### src/rtl/unary_pkg.sv
// Shared types and helpers for the unary stream generator and related stochastic sources.
package unary_pkg;

    function automatic int unsigned count_width(input int unsigned w);
        return $clog2(w + 1);
    endfunction

    typedef enum logic {
        UG_THERM = 1'b0,
        UG_DIST  = 1'b1
    } ug_mode_t;

    typedef enum logic {
        UG_IDLE   = 1'b0,
        UG_STREAM = 1'b1
    } ug_state_t;

endpackage

### src/rtl/unary_dist_accum.sv
// Bresenham-style accumulator: spreads `value` ones evenly over INPUT_WIDTH steps.
module unary_dist_accum
    import unary_pkg::*;
#(
    parameter int unsigned INPUT_WIDTH = 32,
    parameter int unsigned COUNT_WIDTH = count_width(INPUT_WIDTH)
) (
    input  logic                   clk,
    input  logic                   reset,
    input  logic                   en,
    input  logic                   clr,
    input  logic [COUNT_WIDTH-1:0] value,
    output logic                   dist_bit_c,
    output logic [COUNT_WIDTH-1:0] acc
);

    localparam int unsigned SUM_WIDTH = COUNT_WIDTH + 1;

    logic [SUM_WIDTH-1:0]   sum_c;
    logic [COUNT_WIDTH-1:0] acc_q;
    logic [COUNT_WIDTH-1:0] acc_d;

    // acc < INPUT_WIDTH and value <= INPUT_WIDTH, so one extra bit holds the sum.
    always_comb begin
        sum_c      = SUM_WIDTH'(acc_q) + SUM_WIDTH'(value);
        dist_bit_c = (sum_c >= SUM_WIDTH'(INPUT_WIDTH));
        acc_d      = acc_q;
        if (clr) begin
            acc_d = '0;
        end else if (en) begin
            if (dist_bit_c) begin
                acc_d = COUNT_WIDTH'(sum_c - SUM_WIDTH'(INPUT_WIDTH));
            end else begin
                acc_d = COUNT_WIDTH'(sum_c);
            end
        end
    end

    always_ff @(posedge clk or negedge reset) begin
        if (!reset) begin
            acc_q <= '0;
        end else begin
            acc_q <= acc_d;
        end
    end

    assign acc = acc_q;

endmodule

### src/rtl/unary_stream_gen.sv
// Binary-to-unary stream generator: emits INPUT_WIDTH bits holding exactly in_value ones.
module unary_stream_gen
    import unary_pkg::*;
#(
    parameter int unsigned INPUT_WIDTH = 32,
    parameter int unsigned COUNT_WIDTH = count_width(INPUT_WIDTH)
) (
    input  logic                   clk,
    input  logic                   reset,
    input  logic                   in_valid,
    output logic                   in_ready,
    input  logic [COUNT_WIDTH-1:0] in_value,
    input  logic                   mode,
    input  logic                   hold,
    output logic                   bit_out,
    output logic                   bit_valid,
    output logic                   last,
    output logic                   busy,
    output logic [COUNT_WIDTH-1:0] sent_count
);

    localparam logic [COUNT_WIDTH-1:0] FULL_COUNT = COUNT_WIDTH'(INPUT_WIDTH);
    localparam logic [COUNT_WIDTH-1:0] LAST_INDEX = COUNT_WIDTH'(INPUT_WIDTH - 1);

    ug_state_t              state_q, state_d;
    ug_mode_t               mode_q, mode_d;
    logic [COUNT_WIDTH-1:0] value_q, value_d;
    logic [COUNT_WIDTH-1:0] sent_count_q, sent_count_d;
    logic                   bit_out_q, bit_out_d;
    logic                   bit_valid_q, bit_valid_d;
    logic                   last_q, last_d;
    logic                   busy_q, busy_d;

    logic                   acc_en_c;
    logic                   acc_clr_c;
    logic                   dist_bit_c;
    logic                   therm_bit_c;
    logic [COUNT_WIDTH-1:0] sat_value_c;
    logic [COUNT_WIDTH-1:0] acc_unused;

    unary_dist_accum #(
        .INPUT_WIDTH (INPUT_WIDTH),
        .COUNT_WIDTH (COUNT_WIDTH)
    ) u_accum (
        .clk        (clk),
        .reset      (reset),
        .en         (acc_en_c),
        .clr        (acc_clr_c),
        .value      (value_q),
        .dist_bit_c (dist_bit_c),
        .acc        (acc_unused)
    );

    assign in_ready    = (state_q == UG_IDLE) & reset;
    assign therm_bit_c = (sent_count_q < value_q);
    assign sat_value_c = (in_value > FULL_COUNT) ? FULL_COUNT : in_value;

    // Next-state and registered-output logic; a bit is issued only on an unheld STREAM edge.
    always_comb begin
        state_d      = state_q;
        mode_d       = mode_q;
        value_d      = value_q;
        sent_count_d = sent_count_q;
        bit_out_d    = 1'b0;
        bit_valid_d  = 1'b0;
        last_d       = 1'b0;
        busy_d       = busy_q;
        acc_en_c     = 1'b0;
        acc_clr_c    = 1'b0;

        case (state_q)
            UG_IDLE: begin
                if (in_valid) begin
                    state_d      = UG_STREAM;
                    mode_d       = ug_mode_t'(mode);
                    value_d      = sat_value_c;
                    sent_count_d = '0;
                    busy_d       = 1'b1;
                    acc_clr_c    = 1'b1;
                end
            end
            UG_STREAM: begin
                if (!hold) begin
                    bit_valid_d  = 1'b1;
                    bit_out_d    = (mode_q == UG_DIST) ? dist_bit_c : therm_bit_c;
                    sent_count_d = sent_count_q + COUNT_WIDTH'(1);
                    acc_en_c     = (mode_q == UG_DIST);
                    if (sent_count_q == LAST_INDEX) begin
                        last_d  = 1'b1;
                        state_d = UG_IDLE;
                        busy_d  = 1'b0;
                    end
                end
            end
            default: begin
                state_d = UG_IDLE;
                busy_d  = 1'b0;
            end
        endcase
    end

    always_ff @(posedge clk or negedge reset) begin
        if (!reset) begin
            state_q      <= UG_IDLE;
            mode_q       <= UG_THERM;
            value_q      <= '0;
            sent_count_q <= '0;
            bit_out_q    <= 1'b0;
            bit_valid_q  <= 1'b0;
            last_q       <= 1'b0;
            busy_q       <= 1'b0;
        end else begin
            state_q      <= state_d;
            mode_q       <= mode_d;
            value_q      <= value_d;
            sent_count_q <= sent_count_d;
            bit_out_q    <= bit_out_d;
            bit_valid_q  <= bit_valid_d;
            last_q       <= last_d;
            busy_q       <= busy_d;
        end
    end

    assign bit_out    = bit_out_q;
    assign bit_valid  = bit_valid_q;
    assign last       = last_q;
    assign busy       = busy_q;
    assign sent_count = sent_count_q;

endmodule
### config.mk
export PLATFORM = asap7
export DESIGN_NAME = unary_stream_gen
export DESIGN_NICKNAME = d
export VERILOG_FILES = /design/src/rtl/unary_pkg.sv /design/src/rtl/unary_dist_accum.sv /design/src/rtl/unary_stream_gen.sv
export SDC_FILE = /design/constraint.sdc
export NUM_CORES = 1
export LEC_CHECK = 0
export ABC_AREA = 1
export BUFFER_PORTS_ARGS = -buffer_cell BUFx4_ASAP7_75t_R
export CORE_ASPECT_RATIO = 0.7
export CORE_MARGIN = 0.5
export CORE_UTILIZATION = 40
export CORNER = TC
export DETAILED_ROUTE_END_ITERATION = 10
export MAX_ROUTING_LAYER = M5
export PLACE_DENSITY = 0.69
export SYNTH_ARGS = -nofsm -noshare
export SYNTH_HDL_FRONTEND = slang
export SYNTH_SLANG_ARGS = --single-unit
### constraint.sdc
# times in ps, capacitances in fF
create_clock -name clk -period 240 [get_ports clk]
set_clock_uncertainty 10 [all_clocks]
set_input_delay 12 -clock clk [delete_from_list [all_inputs] [get_ports clk]]
set_output_delay 12 -clock clk [all_outputs]
set_load 10 [all_outputs]
==> impl_metrics.csv, run 1 <==
group,metric,value,unit
floorplanning,rows,22,
cts,htreeDepth,1,
timing,slew_headroom,66.3,%
timing,finalSetupViolCount,0,
worst_setup_path,max_stage_delay,76,ps
timing,period_share,99.7,%
logic_synthesis,mappedNetlistArea,21.2,sq um
cts,clk_pin_slew_worst_paths,40,ps
worst_setup_path,criticalPathCategory,"flip-flop to flip-flop",
layout,layoutNonFillerInstCount,276,
placement,place_congestion,0.601,
placement,io_buffers,21,
grt,grt_pass1_wl,648,um
run,cap_violations,0,
worst_setup_path,critical_path_arrival,263,ps
worst_setup_path,rr_startpoint,"u_accum.acc[0]",
cts,clockBufferDepth,2,
floorplanning,start_util,41.3,%
drt,wl_m2,176,um
drt,routed_via_density,5.59,
worst_setup_path,cp-start-kind,"flip-flop",
timing,fmax,4180,MHz
drt,via_count,1542,
drt,routedWlPerCell,1.37,um
drt,drtAntennaViolNets,0,
cts,clock-root-buffer,"BUFx2",
pwr,ir_drop,0.00385,V
worst_setup_path,cpLargestDelayFamily,"flip-flops",
cts,clock-sinks,24,
timing,grt_setup_unrepaired,"true",
worst_setup_path,slowest_stage,"DFFASRHQNx1",
grt,grt_pass1_vias,1451,
logic_synthesis,ys_seq_area_share,42.9,%
drt,drc,0,
worst_setup_path,worstSetupEndpointType,"flip-flop",
drt,finalWirelength,379,um
worst_setup_path,path_cells,"NOR2x2, FAx1, OAI21x1, NAND3x1, AOI21x1, NOR2x1, NAND2x1",
pwr,sequentialPowerShare,42.8,%
placement,place_inst,255,
floorplanning,die_w,9.70,um
worst_setup_path,r2r-end,"bit_out",
cts,cts_tree,"done",
timing,tightest_slew,108,ps
logic_synthesis,ys_ff_latch,24,
worst_setup_path,rrSetupSlack,0.6,ps
status,status,"finished with violations",
pwr,switchingPower,0.0867,mW
layout,insertedDiodeCount,0,
logic_synthesis,yosysTopAreaCell,"DFFASRHQNx1",
pwr,p_int,0.135,mW
logic_synthesis,synth.avg_cell_area,0.138,sq um
worst_setup_path,path_buf_inv,0,
layout,drive_above_1_share,35.8,%
worst_setup_path,path_max_fanout,2,
logic_synthesis,yosysUniqueCellTypes,26,
pwr,clockPowerShare,21.5,%
cts,cts-buffers-inserted,3,
grt,overflow,0,
drt,dr_wl_m4,30,um
worst_setup_path,cp_num_cells,7,
timing,period_minus_slack,239,ps
pwr,swShare,39.1,%
timing,holdWs,-1.52,ps
logic_synthesis,synth_warnings,1,
timing,slew_viol_final,0,
cts,clk-insertion-delay-late,49,ps
pwr,power_density,7820,nW/um^2
placement,place_hpwl,296,um
layout,fin_util,55.3,%
pwr,comb_power_share,35.8,%
worst_setup_path,crit_required,263,ps
timing,hold_viol,4,
worst_hold_path,hold_path_class,"input port to asynchronous set/reset pin",
floorplanning,ios,22,
drt,first_pass_iters,3,
logic_synthesis,synth_area_leaders,"DFFASRHQNx1 43%, NOR2x1 6.6%, INVx1 5.8%, NAND2x1 5.4%, AOI21x1 4.4%",
layout,syn_to_final_growth,33.9,%
logic_synthesis,netlist_instances,153,
status,violations,"negative hold slack",
worst_setup_path,worstRegToRegCells,7,
pwr,leakagePower,25.0,nW
floorplanning,core_area,51.3,sq um
layout,final_cell_area,28.4,sq um
drt,m3_length,168,um
floorplanning,die_h,7.09,um
floorplanning,die_area,68.7,sq um
placement,pre_cts_ws,3.44,ps
grt,grt_util_all_layers,9.60,%
logic_synthesis,synth.top_cell.area_share,42.9,%
drt,top_layer_used,"M5",
grt,grt_max_degree,25,
layout,layout.nets,246,
drt,drtIter0Drc,26,
timing,setup_slack,0.623,ps
placement,postPlaceCellArea,26.7,sq um
==> cells by family (layout without fill, tap and decap cells) <==
| group | count (synthesis) | in the layout | share of synthesized area [%] |
|---|---|---|---|
| other cells | 1 | 24 | 0.206 |
| fa+ha+maj | 1 | 1 | 0.964 |
| xor+xnor | 7 | 7 | 5.30 |
| buf+inv | 35 | 91 | 8.53 |
| compound gates | 41 | 41 | 23.1 |
| simple gates | 44 | 44 | 18.9 |
| flops | 24 | 24 | 42.9 |
==> repair_timing <==
item,in CTS,in global routing
endpoints found under the hold margin,34,0
setup endpoints to repair,1,5
pin swaps,0,3
setup buffers,0,2
hold buffers,16,0
gates resized for setup,0,1
==> layout make-up <==
class	count	area (sq um)
fill	282	23.0
multi-input combinational	93	10.2
sequential	24	9.10
timing repair buffer	55	4.94
inverter	33	1.53
tap	44	1.28
tie	24	1.05
clock buffer	3	0.219
==> state kept, by name, summed over array words and instances (netlist names) <==
register     count
bit_out          1
bit_valid        1
busy             1
last             1
mode_q           1
sent_count       6
state_q          1
u_accum.acc      6
value_q          6
==> routing by layer <==
layer | global-route usage (%) | vias to the layer above
M5 | 0.895 | 0
M6 | - | 0
M3 | 13.9 | 70
M2 | 18.9 | 840
M7 | - | -
M1 | - | 624
M4 | 2.32 | 8
==> power by group through the flow <==
| stage | Clock, mW | Sequential [mW] | Combinational [mW] |
|---|---|---|---|
| 2_1_floorplan | 0 | 0.0997 | 0.0493 |
| 3_3_place_gp | 0 | 0.0984 | 0.0735 |
| 3_5_place_dp | 0 | 0.0984 | 0.0737 |
| 4_1_cts | 0.0480 | 0.0952 | 0.0783 |
| 5_1_grt | 0.0503 | 0.0952 | 0.0827 |
| 6_report | 0.0477 | 0.0949 | 0.0794 |
==> cell usage in the layout, fill, tap and decap left out, drive strengths merged, types with 5 or more instances in the layout <==
cell | Yosys | routed
AND2 | 5 | 5
AO21 | 6 | 6
AO22 | 6 | 6
AOI21 | 8 | 8
BUF | 2 | 58
DFFASRHQN | 24 | 24
INV | 33 | 33
NAND2 | 13 | 13
NOR2 | 17 | 17
OAI21 | 7 | 7
TIEHI | 1 | 24
==> worst max path at each step <==
stage | to | slack (ps) | start
3_5_place_dp | u_accum.acc[5] | 3 | u_accum.acc[0]
3_3_place_gp | u_accum.acc[5] | 6 | u_accum.acc[0]
2_1_floorplan | bit_out | -1 | u_accum.acc[1]
4_1_cts | u_accum.acc[5] | -0.5 | u_accum.acc[0]
5_1_grt | bit_out | -9 | value_q[0]
6_report | bit_out | 0.6 | u_accum.acc[0]
==> per-stage QoR <==
| stage | power (mW) | setup TNS [ps] |
|---|---|---|
| after global routing | 0.228 | -27.2 |
| after floorplan | 0.149 | -1.04 |
| after detailed placement | 0.172 | 0 |
| final | 0.222 | 0 |
| after CTS | 0.222 | -0.531 |
| after global placement | 0.172 | 0 |
==> Yosys cell counts <==
cell	number
DFFASRHQNx1	24
AO32x1	3
NOR2x2	1
AND3x2	1
NAND2x1	13
OA21x2	4
AND2x2	5
NOR2x1	16
INVx2	5
AOI21x1	8
TIEHIx1	1
AOI22x1	2
INVx1	28
FAx1	1
AND3x1	3
OAI21x1	7
AO21x1	6
OR3x1	3
BUFx6f	2
OAI22x1	3
AOI211x1	2
AO22x1	6
NAND3x1	1
XNOR2x2	3
XOR2x2	4
OR3x2	1
==> worst reg2reg max path, stage by stage, from the launching register on <==
cell and delay, ps:
DFFASRHQNx1 76, NOR2x2 20, FAx1 30, OAI21x1 26, NAND3x1 19, AOI21x1 18, NOR2x1 14, NAND2x1 11
No activity file was read; power rests on OpenSTA's default activity.
==> run 2, diff against run 1 <==
--- a/config.mk
+++ b/config.mk
@@ -12,8 +12,10 @@
 export CORE_UTILIZATION = 40
 export CORNER = TC
 export DETAILED_ROUTE_END_ITERATION = 10
+export GPL_TIMING_DRIVEN = 0
 export MAX_ROUTING_LAYER = M5
-export PLACE_DENSITY = 0.69
+export PLACE_DENSITY = 0.67
+export REMOVE_ABC_BUFFERS = 1
 export SYNTH_ARGS = -nofsm -noshare
 export SYNTH_HDL_FRONTEND = slang
 export SYNTH_SLANG_ARGS = --single-unit
==> constraint.sdc (replaced) <==
# times in ps, capacitances in fF
create_clock -name clk -period 279 [get_ports clk]
set_clock_uncertainty 10 [all_clocks]
set_input_delay 13.95 -clock clk [delete_from_list [all_inputs] [get_ports clk]]
set_output_delay 13.95 -clock clk [all_outputs]
set_load 10 [all_outputs]
==> run 2 against run 1 <==
  * The flow now finishes without violations
  * Highest routed layer unchanged
  * Final area down 3.9%
  * Worst hold slack better by 3.6 ps
  * Setup slack better by 12 ps
  * Via count down 0.45%
  * Sequential cell count unchanged
  * Sequential power down 12%
  * Sequential share of layout area up 1.3 points
  * Total power down 9.8%
  * First-iteration DRC count down 54%
  * Routed wire length up 3.2%
  * Core utilization down 2.2 points
==> impl_metrics.csv, run 2 (synthesis results as in run 1) <==
group,metric,value,unit
drt,first_pass_iters,2,
worst_setup_path,slowest_stage,"DFFASRHQNx1",
worst_setup_path,path_buf_inv,2,
grt,overflow,0,
cts,clock-sinks,24,
floorplanning,rows,22,
cts,cts-buffers-inserted,3,
worst_setup_path,path_max_fanout,9,
worst_setup_path,cp-start-kind,"flip-flop",
drt,drtAntennaViolNets,0,
worst_setup_path,worstSetupEndpoint,"u_accum.acc[3]",
worst_setup_path,max_stage_delay,87,ps
layout,final_cell_area,27.3,sq um
worst_setup_path,rr_startpoint,"state_q",
layout,final_cell_mix,"28 x INVx1, 24 x DFFASRHQNx1, 24 x TIEHIx1, 21 x BUFx4, 20 x BUFx2",
grt,grt_pass1_wl,645,um
floorplanning,die_area,68.7,sq um
status,status,"finished, final reports clean",
worst_setup_path,path_cells,"AND2x2, INVx1, AND2x2, INVx1, OAI22x1",
placement,pre_cts_ws,-18.4,ps
cts,clockBufferDepth,2,
floorplanning,core_area,51.3,sq um
layout,seq_area,9.10,sq um
worst_setup_path,worstRegToRegCells,5,
layout,layoutNonFillerInstCount,262,
floorplanning,ios,22,
pwr,leakagePower,22.3,nW
drt,drc,0,
grt,grt_max_degree,25,
timing,slew_headroom,66.2,%
timing,period_minus_slack,266,ps
cts,clk-insertion-delay-late,50,ps
layout,multiInputGateArea,10.4,sq um
worst_setup_path,criticalPathCategory,"flip-flop to flip-flop",
timing,slew_viol_final,0,
placement,place_hpwl,287,um
grt,grt_pass1_vias,1450,
worst_setup_path,cp_num_cells,5,
timing,period_share,95.3,%
run,cap_violations,0,
layout,layout.nets,231,
layout,syn_to_final_growth,28.6,%
drt,via_count,1535,
cts,cts_tree,"done",
timing,setup_slack,13.0,ps
placement,place_inst,239,
worst_hold_path,hold_path_class,"input port to asynchronous set/reset pin",
pwr,power_density,7340,nW/um^2
worst_setup_path,rrSetupSlack,13,ps
placement,place_congestion,0.527,
cts,clock-root-buffer,"BUFx2",
worst_setup_path,worstSetupEndpointType,"flip-flop",
layout,insertedDiodeCount,0,
grt,grt_util_all_layers,9.64,%
worst_setup_path,crit_start,"state_q",
layout,final_common_cell,"INVx1",
placement,io_buffers,21,
floorplanning,start_util,41.3,%
timing,grt_setup_unrepaired,"false",
worst_setup_path,crit_required,300,ps
timing,hold_viol,0,
timing,holdWs,2.08,ps
placement,postPlaceCellArea,25.3,sq um
drt,routedWlPerCell,1.49,um
floorplanning,die_w,9.70,um
worst_setup_path,critical_path_arrival,287,ps
layout,drive_above_1_share,32.1,%
worst_setup_path,cpLargestDelayFamily,"flip-flops",
drt,wl_m2,156,um
layout,num-fill-cells,274,
timing,fmax,3760,MHz
drt,drtIter0Drc,12,
drt,finalWirelength,391,um
pwr,ir_drop,0.00349,V
timing,tightest_slew,108,ps
floorplanning,die_h,7.09,um
cts,clk_pin_slew_worst_paths,41,ps
timing,finalSetupViolCount,0,
worst_setup_path,r2r-end,"u_accum.acc[3]",
drt,m3_length,194,um
drt,routed_via_density,5.86,
cts,htreeDepth,1,
drt,dr_wl_m4,28,um
==> run 2: worst min path at each step <==
stage	slack, ps	end	from
final	2	sent_count[5]	reset
after global routing	3	mode_q	mode
after CTS	3	sent_count[5]	reset
after detailed placement	18	sent_count[5]	reset
after global placement	18	sent_count[4]	reset
after floorplan	-17	bit_out	reset
==> run 2: what timing repair did <==
item	in CTS	in global routing
setup buffers	2	0
resized for setup	1	1
gates cloned	0	0
endpoints found under the setup margin	7	2
endpoints found under the hold margin	34	0
hold buffers	17	0
==> run 2: power by group <==
part           leakage [nW]  switching (mW)  internal (mW)
sequential             4.02         0.00647         0.0772
clock                 0.443          0.0312         0.0232
combinational          17.8          0.0383         0.0237
total                  22.3          0.0760          0.124
==> run 2: layout make-up <==
cell class / instances / share of cell area, %
Inverter: 33 / 5.56
Clock buffer: 4 / 1.44
Tap cell: 44 / 4.71
Timing Repair Buffer: 40 / 13.1
Multi-Input combinational cell: 93 / 38.0
Sequential cell: 24 / 33.4
Tie cell: 24 / 3.85
==> run 2: per-layer routing <==
| metal | vias up | GRT usage, % | part of all wire [%] |
|---|---|---|---|
| M5 | 0 | 1.73 | 2.8 |
| M3 | 75 | 15.1 | 50 |
| M6 | 0 | - | 0 |
| M2 | 848 | 17.1 | 40 |
| M4 | 17 | 2.20 | 7.2 |
| M1 | 595 | - | - |
| M7 | - | - | 0 |
==> run 2: worst min-delay path: cells and delay by family <==
family | cells | cell delay, ps
buf+inv | 3 | 90
==> run 2: stage by stage <==
| step | total power [mW] | setup TNS (ps) | utilization, % |
|---|---|---|---|
| after global routing | 0.205 | 0 | 53.1 |
| after global placement | 0.143 | -54.2 | 49.3 |
| after floorplan | 0.128 | 0 | - |
| after detailed placement | 0.144 | -67.4 | 49.3 |
| after CTS | 0.201 | 0 | 53.0 |
| final | 0.200 | 0 | 53.1 |
==> run 3, diff against run 2 <==
--- a/config.mk
+++ b/config.mk
@@ -7,14 +7,13 @@
 export LEC_CHECK = 0
 export ABC_AREA = 1
 export BUFFER_PORTS_ARGS = -buffer_cell BUFx4_ASAP7_75t_R
-export CORE_ASPECT_RATIO = 0.7
+export CORE_ASPECT_RATIO = 1.5
 export CORE_MARGIN = 0.5
-export CORE_UTILIZATION = 40
+export CORE_UTILIZATION = 43
 export CORNER = TC
 export DETAILED_ROUTE_END_ITERATION = 10
 export GPL_TIMING_DRIVEN = 0
-export MAX_ROUTING_LAYER = M5
-export PLACE_DENSITY = 0.67
+export PLACE_DENSITY = 0.7
 export REMOVE_ABC_BUFFERS = 1
 export SYNTH_ARGS = -nofsm -noshare
 export SYNTH_HDL_FRONTEND = slang
==> run 3 against run 2 <==
  * Critical path depth increased by 2
  * Critical endpoint is now bit_out
  * Clock power decreased by 25%
  * Total power decreased by 6.8%
  * Highest routed layer unchanged
  * Setup slack improved by 0.40 ps
  * Largest cell class unchanged
  * Critical path type unchanged
==> impl_metrics.csv, run 3 (synthesis results as in run 1) <==
group,metric,value,unit
drt,drtIter0Drc,17,
layout,layout.nets,231,
worst_setup_path,slowest_stage,"DFFASRHQNx1",
cts,cts-buffers-inserted,3,
timing,tightest_slew,113,ps
worst_setup_path,cp-start-kind,"flip-flop",
grt,grt_pass1_wl,669,um
drt,routedWlPerCell,1.43,um
worst_setup_path,criticalPathCategory,"flip-flop to flip-flop",
floorplanning,die_h,9.60,um
run,cap_violations,0,
layout,final_cell_mix,"28 x INVx1, 24 x DFFASRHQNx1, 24 x TIEHIx1, 21 x BUFx4, 20 x BUFx2",
pwr,power_density,6750,nW/um^2
drt,drtAntennaViolNets,0,
worst_setup_path,critical_path_arrival,289,ps
placement,place_inst,257,
timing,setup_slack,13.4,ps
placement,place_congestion,0.506,
drt,via_count,1539,
timing,hold_viol,0,
floorplanning,core_area,47.5,sq um
status,status,"finished, final reports clean",
placement,io_buffers,21,
floorplanning,die_w,6.73,um
cts,clock-root-buffer,"BUFx2",
grt,grt_max_degree,25,
timing,period_minus_slack,266,ps
worst_setup_path,cpLargestDelayFamily,"flip-flops",
worst_setup_path,cp_num_cells,7,
layout,layoutNonFillerInstCount,279,
drt,first_pass_iters,2,
grt,grt_use_m3,19.6,%
grt,grt_pass1_vias,1528,
layout,drive_above_1_share,31.8,%
worst_setup_path,rrSetupSlack,13,ps
worst_setup_path,path_buf_inv,0,
grt,overflow,0,
cts,cts_tree,"done",
drt,routed_via_density,5.52,
worst_setup_path,max_stage_delay,88,ps
placement,pre_cts_ws,-26.2,ps
timing,grt_setup_unrepaired,"false",
worst_setup_path,path_cells,"NOR2x2, FAx1, OAI21x1, NAND3x1, AOI21x1, NOR2x1, NAND2x1",
cts,clk-insertion-delay-late,49,ps
drt,drc,0,
placement,place_hpwl,296,um
worst_setup_path,crit_required,303,ps
floorplanning,ios,22,
pwr,leakagePower,22.1,nW
worst_setup_path,crit_start,"value_q[0]",
worst_setup_path,worstSetupEndpoint,"bit_out",
timing,fmax,3770,MHz
layout,final_common_cell,"INVx1",
grt,grt_util_all_layers,8.44,%
worst_setup_path,worstSetupEndpointType,"flip-flop",
cts,clockBufferDepth,2,
pwr,ir_drop,0.00237,V
worst_setup_path,path_max_fanout,4,
layout,insertedDiodeCount,0,
cts,clock-sinks,24,
timing,finalSetupViolCount,0,
drt,finalWirelength,400,um
floorplanning,start_util,44.6,%
timing,slew_viol_final,0,
cts,htreeDepth,1,
timing,period_share,95.2,%
worst_hold_path,hold_path_class,"input port to asynchronous set/reset pin",
grt,grtUsagem2,17.2,%
worst_setup_path,rr_startpoint,"value_q[0]",
worst_setup_path,r2r-end,"bit_out",
layout,syn_to_final_growth,30.3,%
cts,clk_pin_slew_worst_paths,41,ps
grt,grtUsagem4,1.49,%
layout,fin_util,58.2,%
worst_setup_path,worstRegToRegCells,7,
floorplanning,rows,31,
grt,grt_busiest_layer,"M3",
timing,slew_headroom,64.7,%
floorplanning,die_area,64.6,sq um
run 3: worst min-delay path by stage:
stage / endpoint / slack, ps / startpoint / cells after the start
2_1_floorplan: bit_out / -17 / reset / 0
3_3_place_gp: bit_out / 17 / reset / 1
3_5_place_dp: bit_out / 18 / reset / 1
4_1_cts: bit_out / 5 / reset / 3
5_1_grt: bit_out / 2 / reset / 3
6_report: bit_out / 0.9 / reset / 3
run 3: power by group:
group | leakage, nW | total [mW] | switching, mW | internal (mW)
clock | 0.205 | 0.0407 | 0.0294 | 0.0113
combinational | 17.8 | 0.0620 | 0.0383 | 0.0237
sequential | 4.02 | 0.0837 | 0.00649 | 0.0772
total | 22.1 | 0.186 | 0.0742 | 0.112
run 3: worst register-to-register path, stage delays in order, from the launching register on:
cell and delay, ps:
DFFASRHQNx1 88, NOR2x2 25, FAx1 31, OAI21x1 30, NAND3x1 20, AOI21x1 19, NOR2x1 16, NAND2x1 12
run 3: per-stage QoR:
stage | power [mW] | instance area [sq um] | TNS (ps) | hold WS, ps
2_1_floorplan | 0.128 | 21.9 | 0 | -17.2
3_3_place_gp | 0.144 | 25.9 | -92.9 | 17.2
3_5_place_dp | 0.144 | 25.9 | -111 | 17.5
4_1_cts | 0.187 | 27.5 | 0 | 5.11
5_1_grt | 0.192 | 27.6 | 0 | 2.24
6_report | 0.186 | 27.6 | 0 | 0.854
run 3: layout make-up:
cell class	count	area (sq um)
timing repair buffer	40	3.56
sequential	24	9.10
fill	268	19.9
inverter	33	1.52
clock buffer	3	0.219
tie	24	1.05
multi-input combinational	93	10.4
tap	62	1.81
run 3: timing repair:
action | 4_1_cts | 5_1_grt
hold endpoints to repair | 33 | 0
hold buffers | 17 | 0
resized for setup | 2 | 0
setup buffers | 1 | 1
endpoints found under the setup margin | 7 | 2
run 3: routing by layer:
| layer | part of all wire, % | wire length [um] |
|---|---|---|
| M2 | 34 | 135 |
| M3 | 59 | 234 |
| M4 | 4.8 | 19 |
| M5 | 3.0 | 12 |
| M6 | 0 | 0 |
| M7 | 0 | 0 |
